`config.mk`:
```
export PLATFORM = ihp-sg13g2
export DESIGN_NAME = bus_arbiter_flat
export DESIGN_NICKNAME = d
export VERILOG_FILES = /design/src/rtl/bus_arbiter_pkg.sv /design/src/rtl/bus_arbiter_if.sv /design/src/rtl/arb_timeout_cnt.sv /design/src/rtl/bus_arbiter.sv /design/src/flat_wrapper.sv
export SDC_FILE = /design/constraint.sdc
export NUM_CORES = 1
export LEC_CHECK = 0
export BUFFER_PORTS_ARGS = -buffer_cell sg13g2_buf_1
export CORE_ASPECT_RATIO = 0.8
export CORE_MARGIN = 20
export CORE_UTILIZATION = 50
export CTS_CLUSTER_DIAMETER = 150
export CTS_CLUSTER_SIZE = 5
export DETAILED_ROUTE_END_ITERATION = 7
export GPL_ROUTABILITY_DRIVEN = 0
export PLACE_DENSITY_LB_ADDON = 0.08
export SYNTH_ARGS = -nofsm -noshare
export SYNTH_HDL_FRONTEND = slang
export SYNTH_SLANG_ARGS = --single-unit
```
`constraint.sdc`:
```
create_clock -name clk -period 1.25 [get_ports clk]
set_input_delay 0.375 -clock clk [delete_from_list [all_inputs] [get_ports clk]]
set_output_delay 0.375 -clock clk [all_outputs]
set_load 0.05 [all_outputs]
```
`src/rtl/bus_arbiter_pkg.sv`:
```
// Shared types and defaults for the single-port SRAM arbiter between the
// openmips fetch and data-memory ports.
package bus_arbiter_pkg;

    localparam int ARB_ADDR_W  = 32;
    localparam int ARB_DATA_W  = 32;
    localparam int ARB_TIMEOUT = 255;
    localparam int ARB_CNT_W   = 8;

    typedef enum logic [2:0] {
        IDLE,
        MEM_BUSY,
        IF_BUSY,
        MEM_DONE,
        IF_DONE
    } arb_state_t;

    typedef enum logic {
        CHIP_DISABLED = 1'b0,
        CHIP_ENABLED  = 1'b1
    } chip_status_t;

    typedef struct packed {
        logic                  we;
        logic [3:0]            sel;
        logic [ARB_ADDR_W-1:0] addr;
        logic [ARB_DATA_W-1:0] wdata;
    } arb_req_t;

    // Fetches are always full-word reads.
    function automatic arb_req_t fetch_req(input logic [ARB_ADDR_W-1:0] addr);
        arb_req_t r;
        r.we    = 1'b0;
        r.sel   = 4'b1111;
        r.addr  = addr;
        r.wdata = '0;
        return r;
    endfunction

endpackage

```
`src/rtl/bus_arbiter_if.sv`:
```
// Core-side (rom/ram) and SRAM-side signal bundle of the arbiter.
interface bus_arbiter_if #(
    parameter int ADDR_W = 32,
    parameter int DATA_W = 32
);
    logic              if_ce_i;
    logic [ADDR_W-1:0] if_addr_i;
    logic [DATA_W-1:0] if_data_o;
    logic              if_stallreq_o;
    logic              flush_i;
    logic              mem_ce_i;
    logic              mem_we_i;
    logic [3:0]        mem_sel_i;
    logic [ADDR_W-1:0] mem_addr_i;
    logic [DATA_W-1:0] mem_data_i;
    logic [DATA_W-1:0] mem_data_o;
    logic              mem_stallreq_o;
    logic              sram_ce_o;
    logic              sram_we_o;
    logic [3:0]        sram_sel_o;
    logic [ADDR_W-1:0] sram_addr_o;
    logic [DATA_W-1:0] sram_data_o;
    logic [DATA_W-1:0] sram_data_i;
    logic              sram_ack_i;
    logic              bus_err_o;

    modport slave (
        input  if_ce_i, if_addr_i, flush_i,
        input  mem_ce_i, mem_we_i, mem_sel_i, mem_addr_i, mem_data_i,
        input  sram_data_i, sram_ack_i,
        output if_data_o, if_stallreq_o, mem_data_o, mem_stallreq_o,
        output sram_ce_o, sram_we_o, sram_sel_o, sram_addr_o, sram_data_o,
        output bus_err_o
    );

    modport master (
        output if_ce_i, if_addr_i, flush_i,
        output mem_ce_i, mem_we_i, mem_sel_i, mem_addr_i, mem_data_i,
        output sram_data_i, sram_ack_i,
        input  if_data_o, if_stallreq_o, mem_data_o, mem_stallreq_o,
        input  sram_ce_o, sram_we_o, sram_sel_o, sram_addr_o, sram_data_o,
        input  bus_err_o
    );
endinterface

```
`src/rtl/arb_timeout_cnt.sv`:
```
// Wait-cycle counter for one SRAM transaction; o_expire flags the last
// permitted cycle without ack.
module arb_timeout_cnt
    import bus_arbiter_pkg::*;
#(
    parameter int LIMIT = ARB_TIMEOUT
) (
    input  logic clk,
    input  logic rst_n,
    input  logic i_clr,
    input  logic i_en,
    output logic o_expire
);
    localparam logic [ARB_CNT_W-1:0] LAST = ARB_CNT_W'(LIMIT - 1);

    logic [ARB_CNT_W-1:0] r_cnt;

    assign o_expire = i_en && (r_cnt == LAST);

    always_ff @(posedge clk or negedge rst_n) begin
        if (!rst_n) begin
            r_cnt <= '0;
        end else if (i_clr || o_expire) begin
            r_cnt <= '0;
        end else if (i_en) begin
            r_cnt <= r_cnt + 1'b1;
        end
    end

endmodule

```
`src/rtl/bus_arbiter.sv`:
```
// Arbitrates fetch and data requests onto one registered SRAM port; data
// requests win, fetch results can be discarded by a pipeline flush.
module bus_arbiter
    import bus_arbiter_pkg::*;
#(
    parameter int ADDR_W  = ARB_ADDR_W,
    parameter int DATA_W  = ARB_DATA_W,
    parameter int TIMEOUT = ARB_TIMEOUT
) (
    input  logic           clk,
    input  logic           rst,
    bus_arbiter_if.slave   bus
);
    arb_state_t        r_state;
    arb_state_t        w_next_state;
    arb_req_t          r_req;
    logic              r_sram_ce;
    logic [DATA_W-1:0] r_if_data;
    logic [DATA_W-1:0] r_mem_data;
    logic              r_bus_err;
    logic              r_discard;

    logic w_busy;
    logic w_ack;
    logic w_expire;
    logic w_discard_now;

    assign w_busy        = (r_state == MEM_BUSY) || (r_state == IF_BUSY);
    assign w_ack         = w_busy && bus.sram_ack_i;
    assign w_discard_now = r_discard || bus.flush_i;

    arb_timeout_cnt #(.LIMIT(TIMEOUT)) u_timeout (
        .clk      (clk),
        .rst_n    (rst),
        .i_clr    (!w_busy || w_ack),
        .i_en     (w_busy && !w_ack),
        .o_expire (w_expire)
    );

    always_ff @(posedge clk or negedge rst) begin
        if (!rst) begin
            r_state <= IDLE;
        end else begin
            r_state <= w_next_state;
        end
    end

    always_comb begin
        w_next_state = r_state;
        case (r_state)
            IDLE: begin
                if (bus.mem_ce_i == CHIP_ENABLED) begin
                    w_next_state = MEM_BUSY;
                end else if (bus.if_ce_i == CHIP_ENABLED) begin
                    w_next_state = IF_BUSY;
                end
            end
            MEM_BUSY: begin
                if (w_ack || w_expire) begin
                    w_next_state = MEM_DONE;
                end
            end
            IF_BUSY: begin
                // A flushed fetch returns straight to IDLE so ctrl never sees IF_DONE.
                if (w_ack || w_expire) begin
                    w_next_state = w_discard_now ? IDLE : IF_DONE;
                end
            end
            MEM_DONE, IF_DONE: w_next_state = IDLE;
            default:           w_next_state = IDLE;
        endcase
    end

    always_ff @(posedge clk or negedge rst) begin
        if (!rst) begin
            r_req      <= '0;
            r_sram_ce  <= CHIP_DISABLED;
            r_if_data  <= '0;
            r_mem_data <= '0;
            r_bus_err  <= 1'b0;
            r_discard  <= 1'b0;
        end else begin
            r_bus_err <= 1'b0;
            case (r_state)
                IDLE: begin
                    if (bus.mem_ce_i == CHIP_ENABLED) begin
                        r_req     <= '{we: bus.mem_we_i, sel: bus.mem_sel_i,
                                       addr: bus.mem_addr_i, wdata: bus.mem_data_i};
                        r_sram_ce <= CHIP_ENABLED;
                    end else if (bus.if_ce_i == CHIP_ENABLED) begin
                        r_req     <= fetch_req(bus.if_addr_i);
                        r_sram_ce <= CHIP_ENABLED;
                    end
                end
                MEM_BUSY: begin
                    if (w_ack) begin
                        r_sram_ce <= CHIP_DISABLED;
                        if (!r_req.we) begin
                            r_mem_data <= bus.sram_data_i;
                        end
                    end else if (w_expire) begin
                        r_sram_ce  <= CHIP_DISABLED;
                        r_bus_err  <= 1'b1;
                        r_mem_data <= '0;
                    end
                end
                IF_BUSY: begin
                    if (w_ack || w_expire) begin
                        r_sram_ce <= CHIP_DISABLED;
                        r_discard <= 1'b0;
                        r_bus_err <= w_expire && !w_ack;
                        if (!w_discard_now) begin
                            r_if_data <= w_ack ? bus.sram_data_i : '0;
                        end
                    end else if (bus.flush_i) begin
                        r_discard <= 1'b1;
                    end
                end
                default: ;
            endcase
        end
    end

    assign bus.sram_ce_o      = r_sram_ce;
    assign bus.sram_we_o      = r_req.we;
    assign bus.sram_sel_o     = r_req.sel;
    assign bus.sram_addr_o    = ADDR_W'(r_req.addr);
    assign bus.sram_data_o    = DATA_W'(r_req.wdata);
    assign bus.if_data_o      = r_if_data;
    assign bus.mem_data_o     = r_mem_data;
    assign bus.bus_err_o      = r_bus_err;
    assign bus.if_stallreq_o  = bus.if_ce_i && (r_state != IF_DONE);
    assign bus.mem_stallreq_o = bus.mem_ce_i && (r_state != MEM_DONE);

endmodule
```
`src/flat_wrapper.sv`:
```
// flat-port wrapper written by rule: the top's interface ports become plain ports
module bus_arbiter_flat import bus_arbiter_pkg::*;
#(
    parameter int ADDR_W  = ARB_ADDR_W,
    parameter int DATA_W  = ARB_DATA_W,
    parameter int TIMEOUT = ARB_TIMEOUT
)
  (clk, rst, bus_if_ce_i, bus_if_addr_i, bus_flush_i, bus_mem_ce_i, bus_mem_we_i, bus_mem_sel_i, bus_mem_addr_i, bus_mem_data_i, bus_sram_data_i, bus_sram_ack_i, bus_if_data_o, bus_if_stallreq_o, bus_mem_data_o, bus_mem_stallreq_o, bus_sram_ce_o, bus_sram_we_o, bus_sram_sel_o, bus_sram_addr_o, bus_sram_data_o, bus_bus_err_o);
  bus_arbiter_if #(.ADDR_W(ADDR_W), .DATA_W(DATA_W)) bus_i ();
  input  logic clk;
  input  logic rst;
  input wire logic [$bits(bus_i.if_ce_i)-1:0] bus_if_ce_i;
  input wire logic [$bits(bus_i.if_addr_i)-1:0] bus_if_addr_i;
  input wire logic [$bits(bus_i.flush_i)-1:0] bus_flush_i;
  input wire logic [$bits(bus_i.mem_ce_i)-1:0] bus_mem_ce_i;
  input wire logic [$bits(bus_i.mem_we_i)-1:0] bus_mem_we_i;
  input wire logic [$bits(bus_i.mem_sel_i)-1:0] bus_mem_sel_i;
  input wire logic [$bits(bus_i.mem_addr_i)-1:0] bus_mem_addr_i;
  input wire logic [$bits(bus_i.mem_data_i)-1:0] bus_mem_data_i;
  input wire logic [$bits(bus_i.sram_data_i)-1:0] bus_sram_data_i;
  input wire logic [$bits(bus_i.sram_ack_i)-1:0] bus_sram_ack_i;
  output wire logic [$bits(bus_i.if_data_o)-1:0] bus_if_data_o;
  output wire logic [$bits(bus_i.if_stallreq_o)-1:0] bus_if_stallreq_o;
  output wire logic [$bits(bus_i.mem_data_o)-1:0] bus_mem_data_o;
  output wire logic [$bits(bus_i.mem_stallreq_o)-1:0] bus_mem_stallreq_o;
  output wire logic [$bits(bus_i.sram_ce_o)-1:0] bus_sram_ce_o;
  output wire logic [$bits(bus_i.sram_we_o)-1:0] bus_sram_we_o;
  output wire logic [$bits(bus_i.sram_sel_o)-1:0] bus_sram_sel_o;
  output wire logic [$bits(bus_i.sram_addr_o)-1:0] bus_sram_addr_o;
  output wire logic [$bits(bus_i.sram_data_o)-1:0] bus_sram_data_o;
  output wire logic [$bits(bus_i.bus_err_o)-1:0] bus_bus_err_o;
  assign bus_i.if_ce_i = bus_if_ce_i;
  assign bus_i.if_addr_i = bus_if_addr_i;
  assign bus_i.flush_i = bus_flush_i;
  assign bus_i.mem_ce_i = bus_mem_ce_i;
  assign bus_i.mem_we_i = bus_mem_we_i;
  assign bus_i.mem_sel_i = bus_mem_sel_i;
  assign bus_i.mem_addr_i = bus_mem_addr_i;
  assign bus_i.mem_data_i = bus_mem_data_i;
  assign bus_i.sram_data_i = bus_sram_data_i;
  assign bus_i.sram_ack_i = bus_sram_ack_i;
  assign bus_if_data_o = bus_i.if_data_o;
  assign bus_if_stallreq_o = bus_i.if_stallreq_o;
  assign bus_mem_data_o = bus_i.mem_data_o;
  assign bus_mem_stallreq_o = bus_i.mem_stallreq_o;
  assign bus_sram_ce_o = bus_i.sram_ce_o;
  assign bus_sram_we_o = bus_i.sram_we_o;
  assign bus_sram_sel_o = bus_i.sram_sel_o;
  assign bus_sram_addr_o = bus_i.sram_addr_o;
  assign bus_sram_data_o = bus_i.sram_data_o;
  assign bus_bus_err_o = bus_i.bus_err_o;
  bus_arbiter #(.ADDR_W(ADDR_W), .DATA_W(DATA_W), .TIMEOUT(TIMEOUT)) u_core (.clk(clk), .rst(rst), .bus(bus_i));
endmodule
```
Word-level counts from Yosys, hierarchy flattened
Index checks and enable logic that the tools add are counted.
Storage, ports and cells
  register bits: 147
  output and inout port bits: 137
  logic and storage cells: 74
  memories: 0
  memory bits (read-only): 0
  latch bits: 0
  input bits: 139
  RAM bits: 0
Operators by class
  multipliers: 0
  shifts and indexed selects: 0
  bitwise operators: 1
  divide/modulo/power cells: 0
  reduce and logical (&&, ||, !) cells: 25
  $lt $le $gt $ge: 0
  $add $sub $neg: 1
  equality and inequality tests: 10
  muxes and demuxes: 26
Operator list (count)
  $mux 69: 2
  $mux 32: 4
  $mux 8: 2
  $mux 3: 5
  $mux 1: 10
  $pmux 3 s3: 1
  $reduce_and 3->1: 3
  $add 8x1->8 const B: 1
  $eq 8x8->1 const B: 1
  $reduce_bool 2->1: 4
  $logic_and 1x1->1: 6
  $ne 2x2->1 const B: 3
  $ne 3x2->1 const B: 2
  $ne 3x3->1 const B: 2
  $logic_or 1x1->1: 5
  $reduce_and 2->1: 2
  $reduce_and 4->1: 1
  $eq 3x1->1 const B: 1
  $eq 3x2->1 const B: 1
  $logic_not 3->1: 1
  $pmux 1 s3: 1
  $reduce_bool 3->1: 1
  $logic_not 1->1: 2
  $pmux 1 s2: 1
  $not 1->1: 1

Depth between registers and ports, before layout
Gate-level depths: netlist of the first run.
  word-level depth: 9
  depth in mapped cells: 8
  mapped depth without buffers: 4

Modules after synthesis
Synthesis of the first run repeated with hierarchy kept, for this count alone.
Unflattened totals
  cell total of the unflattened synthesis: 600
  area total of the unflattened synthesis: 11494.0 µm²
Modules (own cells, without submodules)
  bus_arbiter: instances 1, area an instance 10701.1 µm², cells each 553, seq. area each 6809.4 µm²
  arb_timeout_cnt: instances 1, area an instance 792.9 µm², cells each 47, seq. area each 391.9 µm²

Worst setup path before layout of the first run
No wires, ideal clock.
  kind: in2out
  from: input bus_mem_ce_i
  to: output bus_mem_stallreq_o
  path slack: -133 ps
  arrival: 1008 ps
  data required time: 875 ps
  stages on the path: 4
  cell sequence: buf_2 > inv_2 > buf_1 > nor2_1
Between the ends
  longest elaborated chain between the ends: 1
RTL lines
  from (decl): RTL line flat_wrapper.sv:15  | input wire logic [$bits(bus_i.mem_ce_i)-1:0] bus_mem_ce_i;
  $logic_and 1x1->1: RTL line bus_arbiter.sv:133  | assign bus.mem_stallreq_o = bus.mem_ce_i && (r_state != MEM_DONE);
  to (decl): RTL line flat_wrapper.sv:25  | output wire logic [$bits(bus_i.mem_stallreq_o)-1:0] bus_mem_stallreq_o;
Every way passes these cells.

Final worst setup path of the first run
  from: register u_core.r_state[2]
  to: output bus_mem_stallreq_o
Between the ends
  longest elaborated chain between the ends: 2
RTL lines
  from (decl): RTL line bus_arbiter.sv:14  | arb_state_t r_state;
  from (signal assigned): RTL line bus_arbiter.sv:44  | r_state <= w_next_state;
  $ne 3x2->1: RTL line bus_arbiter.sv:133
  $logic_and 1x1->1: RTL line bus_arbiter.sv:133
Every way passes these cells.

==> out/qor.yml, run 1 <==
run_status:
  outcome: "complete, but fails checks"
  violations: "fanout limit"
cts:
  cts_inserted_buffers: 49
  cts-htree-levels: 5
  cts_buffer_depth: 3
  cts_hold_buf: 0
  cts.sinks: 147
  path_clk_slew_ns: 0.02
  clock_latency_ns: 0.36
  cts_tree: "done"
  cts_root_buf: "buf_8"
global_route:
  grt_pass1_vias: 5998
  antenna_found_initial: 0
  grt_pass1_wl_mm: 43.83
  grt_overflow_total: 0
  grt_max_degree: 17
  grt_usage_pct: 10.36
worst_setup_path:
  r2r_cells: 8
  cp.required_ns: 0.88
  critical_path.most_common_cell: "nor2_2"
  cp_num_buf_inv: 1
  cp_max_fo: 4
  path_cells: "nand2b_2 > nor2_2 > nor2_2 > buf_8"
  crit_arrival_ns: 0.85
  slowest_delay_ns: 0.18
  critPathLaunch: "u_core.r_state[2]"
  path_delay_family: "simple AND/OR/NAND/NOR gates"
  critPathLaunchType: "flip-flop"
  end_kind: "primary output"
  crit_type: "flip-flop to primary output"
  slowest_stage: "dfrbpq_2"
  rr_endpoint: "u_core.bus.sram_addr_o[13]"
  r2r_slack_ns: 0.06
  reg2reg_from: "u_core.r_state[1]"
synth:
  synth_seq_cells: 147
  yosys.area.top_type: "dfrbpq_1"
  yosys_warnings: 1
  synth.avg_cell_area_um2: 19.74
  synth.most_common_cell: "dfrbpq_1"
  synthCells: 595
  syn-cell-area_um2: 11750
  synthFlopType: "dfrbpq_1"
  yosys-top-cells-count: "dfrbpq_1, and2_1, a21o_1"
  ys_types: 30
  ys_top_cells_by_area: "dfrbpq_1, and2_1, a21o_1"
  synthesis.nets: 734
  synth_top_area_share_pct: 61.31
  ys_seq_area_share_pct: 61.31
die:
  core_um2: 22610
  taps: 0
  die_area_um2: 37430
  die_h_um: 177.1
  io_pins: 276
  start_util_pct: 51.96
  floorplan.rows: 35
  chipWidth_um: 211.4
routing:
  route.detailed.drc: 0
  drt_iter0_drc: 216
  ant_nets: 0
  firstDrtPassIters: 7
  wire_per_inst_um: 29.16
  dr_total_vias: 5632
  drt-total-wl_mm: 29.34
  avgViaCountPerCell: 5.598
pwr:
  seq_power_share_pct: 43.8
  pwr-share-comb_pct: 31.9
  switching_share_pct: 33.10
  p_leak_nw: 542.5
  power_frac_clock_pct: 24.3
  p_per_area_nw_per_um2: 1417
  vdd_ir_drop_max_mv: 18.52
  power_switching_w: 0.007457
  p_int_w: 0.01507
  p_total_w: 0.02253
place:
  placed_area_um2: 14210
  hpwl_mm: 23.75
  dp.cells: 933
  io_buffers: 275
timing:
  rsz0062_at_grt: "true"
  hold_viol: 0
  min_period_ns: 1.223
  setup_viol: 0
  tightest_slew_ns: 0.2547
  min_period_over_period_pct: 97.82
  relSlewSlack_pct: 89.84
  drv_fanout: 1
  max_clock_freq_mhz: 817.8
  slew_viol_final: 0
  clock_skew_ns: 0.004552
worst_hold_path:
  hp-class: "input port to flip-flop"
  hold_start: "bus_mem_sel_i[0]"
  whs_path_depth: 3
  min_to: "u_core.bus.sram_sel_o[0]"
final_layout:
  final_layout_size_suffix_gt1_share_pct: 11.73
  fill_cells: 1043
  fin_util_pct: 70.36
  n_antenna_cell: 0
  stdcell_count: 1006
  nNetsFinal: 1134
  stdcell_area_um2: 15910
  synthToLayoutAreaGrowth_pct: 35.42
flow_run:
  cap_violations: 0
through the flow:
stage	hold slack, ns	setup WS (ns)	setup TNS [ns]
after floorplan	0.2592	0.0002592	0
after global placement	0.2700	-0.05228	-0.5506
after detailed placement	0.2748	-0.1537	-2.425
after CTS	0.1551	-0.01218	-0.01218
after global routing	0.1597	-0.03027	-0.04608
final	0.1725	0.02724	0
worst reg2reg max path: stages (launching register included):
cell and delay (ns):
dfrbpq_2 0.21, or2_2 0.19, or3_1 0.19, buf_2 0.10, buf_4 0.09, buf_4 0.08, buf_8 0.08, nand2_1 0.06
o21ai_1 0.07
cells by family (layout without fill, tap and decap cells):
| family | Yosys count | in the layout | synth area share, % |
|---|---|---|---|
| xor+xnor | 5 | 5 | 0.6179 |
| mux | 1 | 1 | 0.1545 |
| compound gates | 178 | 178 | 16.33 |
| buf+inv | 93 | 504 | 8.589 |
| simple gates | 171 | 171 | 12.99 |
| flops | 147 | 147 | 61.31 |
repair_timing:
action / CTS / global route
hold endpoints to repair: 0 / 0
pin swaps: 1 / 4
setup buffers: 3 / 8
setup endpoints to repair: 9 / 57
gates resized for setup: 6 / 6
sequential cells by signal (all words and copies together), names as in the netlist:
| signal | cells |
|---|---|
| u_core.bus.mem_data_o | 32 |
| u_core.bus.sram_sel_o | 4 |
| u_core.bus.sram_data_o | 32 |
| u_core.r_discard | 1 |
| u_core.bus.sram_ce_o | 1 |
| u_core.bus.sram_we_o | 1 |
| u_core.bus.if_data_o | 32 |
| u_core.bus.sram_addr_o | 32 |
| u_core.r_state | 3 |
| u_core.u_timeout.r_cnt | 8 |
| u_core.bus.bus_err_o | 1 |
placed cells by master (no fill, tap or decap), types with 2 or more instances in the layout:
cell and count:
a21o_1 65, a21oi_1 39, a22oi_1 38, and2_1 97, buf_1 339, buf_16 16, buf_2 20, buf_4 17
buf_8 50, dfrbpq_1 144, dfrbpq_2 3, inv_1 60, inv_2 2, nand2_1 35, nand4_1 4, nor2_1 11
nor2_2 3, nor2b_1 2, nor3_1 4, nor4_2 3, o21ai_1 35, or2_1 4, or3_1 2, xnor2_1 2
xor2_1 3
power by group through the flow:
stage	Combinational, W	Clock, W	Sequential [W]
2_1_floorplan	0.00207	0	0.0128
3_3_place_gp	0.00703	0	0.00983
3_5_place_dp	0.00717	0	0.00989
4_1_cts	0.00722	0.00551	0.00988
5_1_grt	0.00766	0.00575	0.0100
6_report	0.00719	0.00547	0.00987
layout make-up:
type / count / area [um^2] / area share, %
flip-flops and latches: 147 / 7207 / 45.31
multi-input cells: 355 / 3565 / 22.41
clock inverters: 13 / 70.76 / 0.4449
inverters: 49 / 270.3 / 1.700
repair buffers: 393 / 3290 / 20.68
clock buffers: 49 / 1504 / 9.456
layer usage:
layer	track usage [%]	wire length [um]	up-vias
Metal2	26.54	15900	2617
Metal4	0.04801	651	0
Metal3	16.13	12790	99
Metal1	-	-	2916
Metal5	0	0	-
worst max path at each step:
| stage | slack [ns] | cells past startpoint | end |
|---|---|---|---|
| 2_1_floorplan | 0.0003 | 4 | bus_mem_stallreq_o |
| 3_3_place_gp | -0.05 | 7 | u_core.bus.sram_data_o[1] |
| 3_5_place_dp | -0.15 | 8 | u_core.bus.sram_data_o[17] |
| 4_1_cts | -0.01 | 4 | bus_mem_stallreq_o |
| 5_1_grt | -0.03 | 4 | bus_mem_stallreq_o |
| 6_report | 0.03 | 4 | bus_mem_stallreq_o |
Note: power is estimated with default switching activity, not from simulation.
==> run 2, diff against run 1 <==
Settings changed: BUFFER_PORTS_ARGS -buffer_cell sg13g2_buf_1 to unset, CORE_UTILIZATION 50 to 61, DONT_BUFFER_PORTS set to 1, MAX_ROUTING_LAYER set to Metal4.
==> run 2 against run 1 <==
  * The flow still finishes with violations (fanout limit)
  * Flip-flop and latch count unchanged
  * Setup slack worse by 0.013 ns
  * Clock skew down 0.00076 ns
  * Global-route usage up 4.0 points
  * Cell count down 32%
  * Sequential share of layout area up 8.5 points
  * Power down 5.4%
  * Utilization up 1.2 points
  * Via count down 21%
  * Hold slack worse by 0.057 ns
  * Critical path depth unchanged
  * Critical endpoint is now bus_if_stallreq_o
  * Largest power group unchanged
==> out/qor.yml, run 2 (synthesized netlist as in run 1, its figures left out) <==
routing:
  avgViaCountPerCell: 6.511
  wl_metal2_mm: 13.83
  dr_wl_metal3_mm: 10.90
  wl_metal4_um: 443
  drt_iter0_drc: 231
  drt-total-wl_mm: 25.17
  ant_nets: 0
  firstDrtPassIters: 4
  route.detailed.drc: 0
  dr_total_vias: 4460
  wire_per_inst_um: 36.75
cts:
  path_clk_slew_ns: 0.02
  cts.sinks: 147
  cts_root_buf: "buf_8"
  cts_inserted_buffers: 49
  clock_latency_ns: 0.36
  cts_hold_buf: 0
  cts_tree: "done"
  cts_buffer_depth: 3
  cts-htree-levels: 5
global_route:
  grt_pass1_wl_mm: 36.58
  grt_overflow_total: 0
  antenna_found_initial: 0
  use_metal2_pct: 26.93
  grtUsagemetal3_pct: 15.80
  grt_max_degree: 148
  grt_busiest_layer: "Metal2"
  grt_pass1_vias: 4565
  grt_usage_pct: 14.41
  metal4_usage_pct: 0
worst_setup_path:
  end_kind: "primary output"
  r2r_cells: 7
  cp_num_buf_inv: 2
  slowest_stage: "dfrbpq_2"
  crit_type: "flip-flop to primary output"
  r2r_slack_ns: 0.05
  slowest_delay_ns: 0.20
  cp.required_ns: 0.88
  cp_max_fo: 3
  critical_path.most_common_cell: "buf_8"
  crit_arrival_ns: 0.86
  path_delay_family: "flip-flops"
  critPathLaunchType: "flip-flop"
  reg2reg_from: "u_core.r_state[1]"
  path_cells: "buf_8 > nor2_2 > a21oi_2 > buf_8"
  rr_endpoint: "u_core.bus.sram_data_o[13]"
timing:
  tightest_slew_ns: 0.2931
  setup_ws_ns: 0.01420
  clock_skew_ns: 0.003793
  hold_viol: 0
  min_period_over_period_pct: 98.86
  relSlewSlack_pct: 88.31
  min_period_ns: 1.236
  drv_fanout: 1
  max_clock_freq_mhz: 809.2
  rsz0062_at_grt: "true"
  slew_viol_final: 0
  setup_viol: 0
die:
  start_util_pct: 62.83
  die_h_um: 164.1
  chipWidth_um: 195.1
  taps: 0
  die_area_um2: 32030
  core_um2: 18700
  io_pins: 276
  floorplan.rows: 32
pwr:
  p_total_w: 0.02132
  vdd_ir_drop_max_mv: 26.89
  p_leak_nw: 438.8
  p_per_area_nw_per_um2: 1593
place:
  placed_area_um2: 11680
  io_buffers: 0
  hpwl_mm: 19.15
  pre_cts_ws_ns: -0.06892
final_layout:
  regArea_um2: 7207
  final_cell_mix: "dfrbpq_1, and2_1, a21o_1"
  layout_commonest_cell: "dfrbpq_1"
  nNetsFinal: 813
  final_layout_size_suffix_gt1_share_pct: 14.16
  multi_input_area_um2: 3563
  fill_cells: 819
  synthToLayoutAreaGrowth_pct: 13.93
  n_antenna_cell: 0
  stdcell_area_um2: 13380
worst_hold_path:
  hp-class: "input port to async pin"
run_status:
  violations: "fanout limit"
  outcome: "complete, but fails checks"
flow_run:
  cap_violations: 0
==> run 2: power by group <==
group | switching, W | internal (W)
Clock | 0.00164 | 0.00382
Combinational | 0.00124 | 0.00129
Sequential | 0.00413 | 0.00919
==> run 2: worst max-delay path by stage <==
stage / cells after the start / startpoint / slack (ns) / endpoint
3_3_place_gp: 6 / bus_mem_ce_i / -0.02 / u_core.bus.sram_data_o[20]
2_1_floorplan: 4 / bus_mem_ce_i / 0.0003 / bus_mem_stallreq_o
5_1_grt: 4 / u_core.r_state[0] / -0.04 / bus_if_stallreq_o
4_1_cts: 4 / u_core.r_state[2] / -0.008 / bus_mem_stallreq_o
6_report: 4 / u_core.r_state[0] / 0.01 / bus_if_stallreq_o
3_5_place_dp: 7 / bus_mem_ce_i / -0.07 / u_core.bus.sram_data_o[3]
==> run 2: area by class of cell <==
cell class              instances  area share, %
clock buffers                  49          11.24
clock inverters                13         0.5287
inverters                      49          2.020
repair buffers                 72          5.735
multi-input cells             355          26.63
flip-flops and latches        147          53.85
==> run 2: through the flow <==
step / std cells / setup TNS, ns / utilization [%] / hold slack (ns)
2_1_floorplan: 595 / 0 / - / 0.2592
6_report: 685 / 0 / 71.58 / 0.1154
3_3_place_gp: 615 / -0.1280 / 62.44 / 0.2728
3_5_place_dp: 616 / -1.157 / 62.48 / 0.2826
4_1_cts: 682 / -0.01063 / 71.34 / 0.09968
5_1_grt: 685 / -0.2191 / 71.58 / 0.09667
==> run 2: routing by layer <==
| layer | vias up | part of all wire (%) |
|---|---|---|
| Metal5 | - | 0 |
| Metal4 | 0 | 1.8 |
| Metal3 | 70 | 43 |
| Metal2 | 2113 | 55 |
| Metal1 | 2277 | - |
==> run 2: worst reg2reg max path: stages (launching register included) <==
cell      delay, ns
dfrbpq_2       0.21
or2_2          0.19
or3_2          0.25
buf_8          0.11
buf_4          0.08
buf_2          0.11
a22oi_1        0.10
inv_1          0.04
==> run 2: repair_timing <==
item	CTS	global route
setup endpoints to repair	25	57
setup buffers	4	3
resized for setup	12	6
pin swaps	1	4
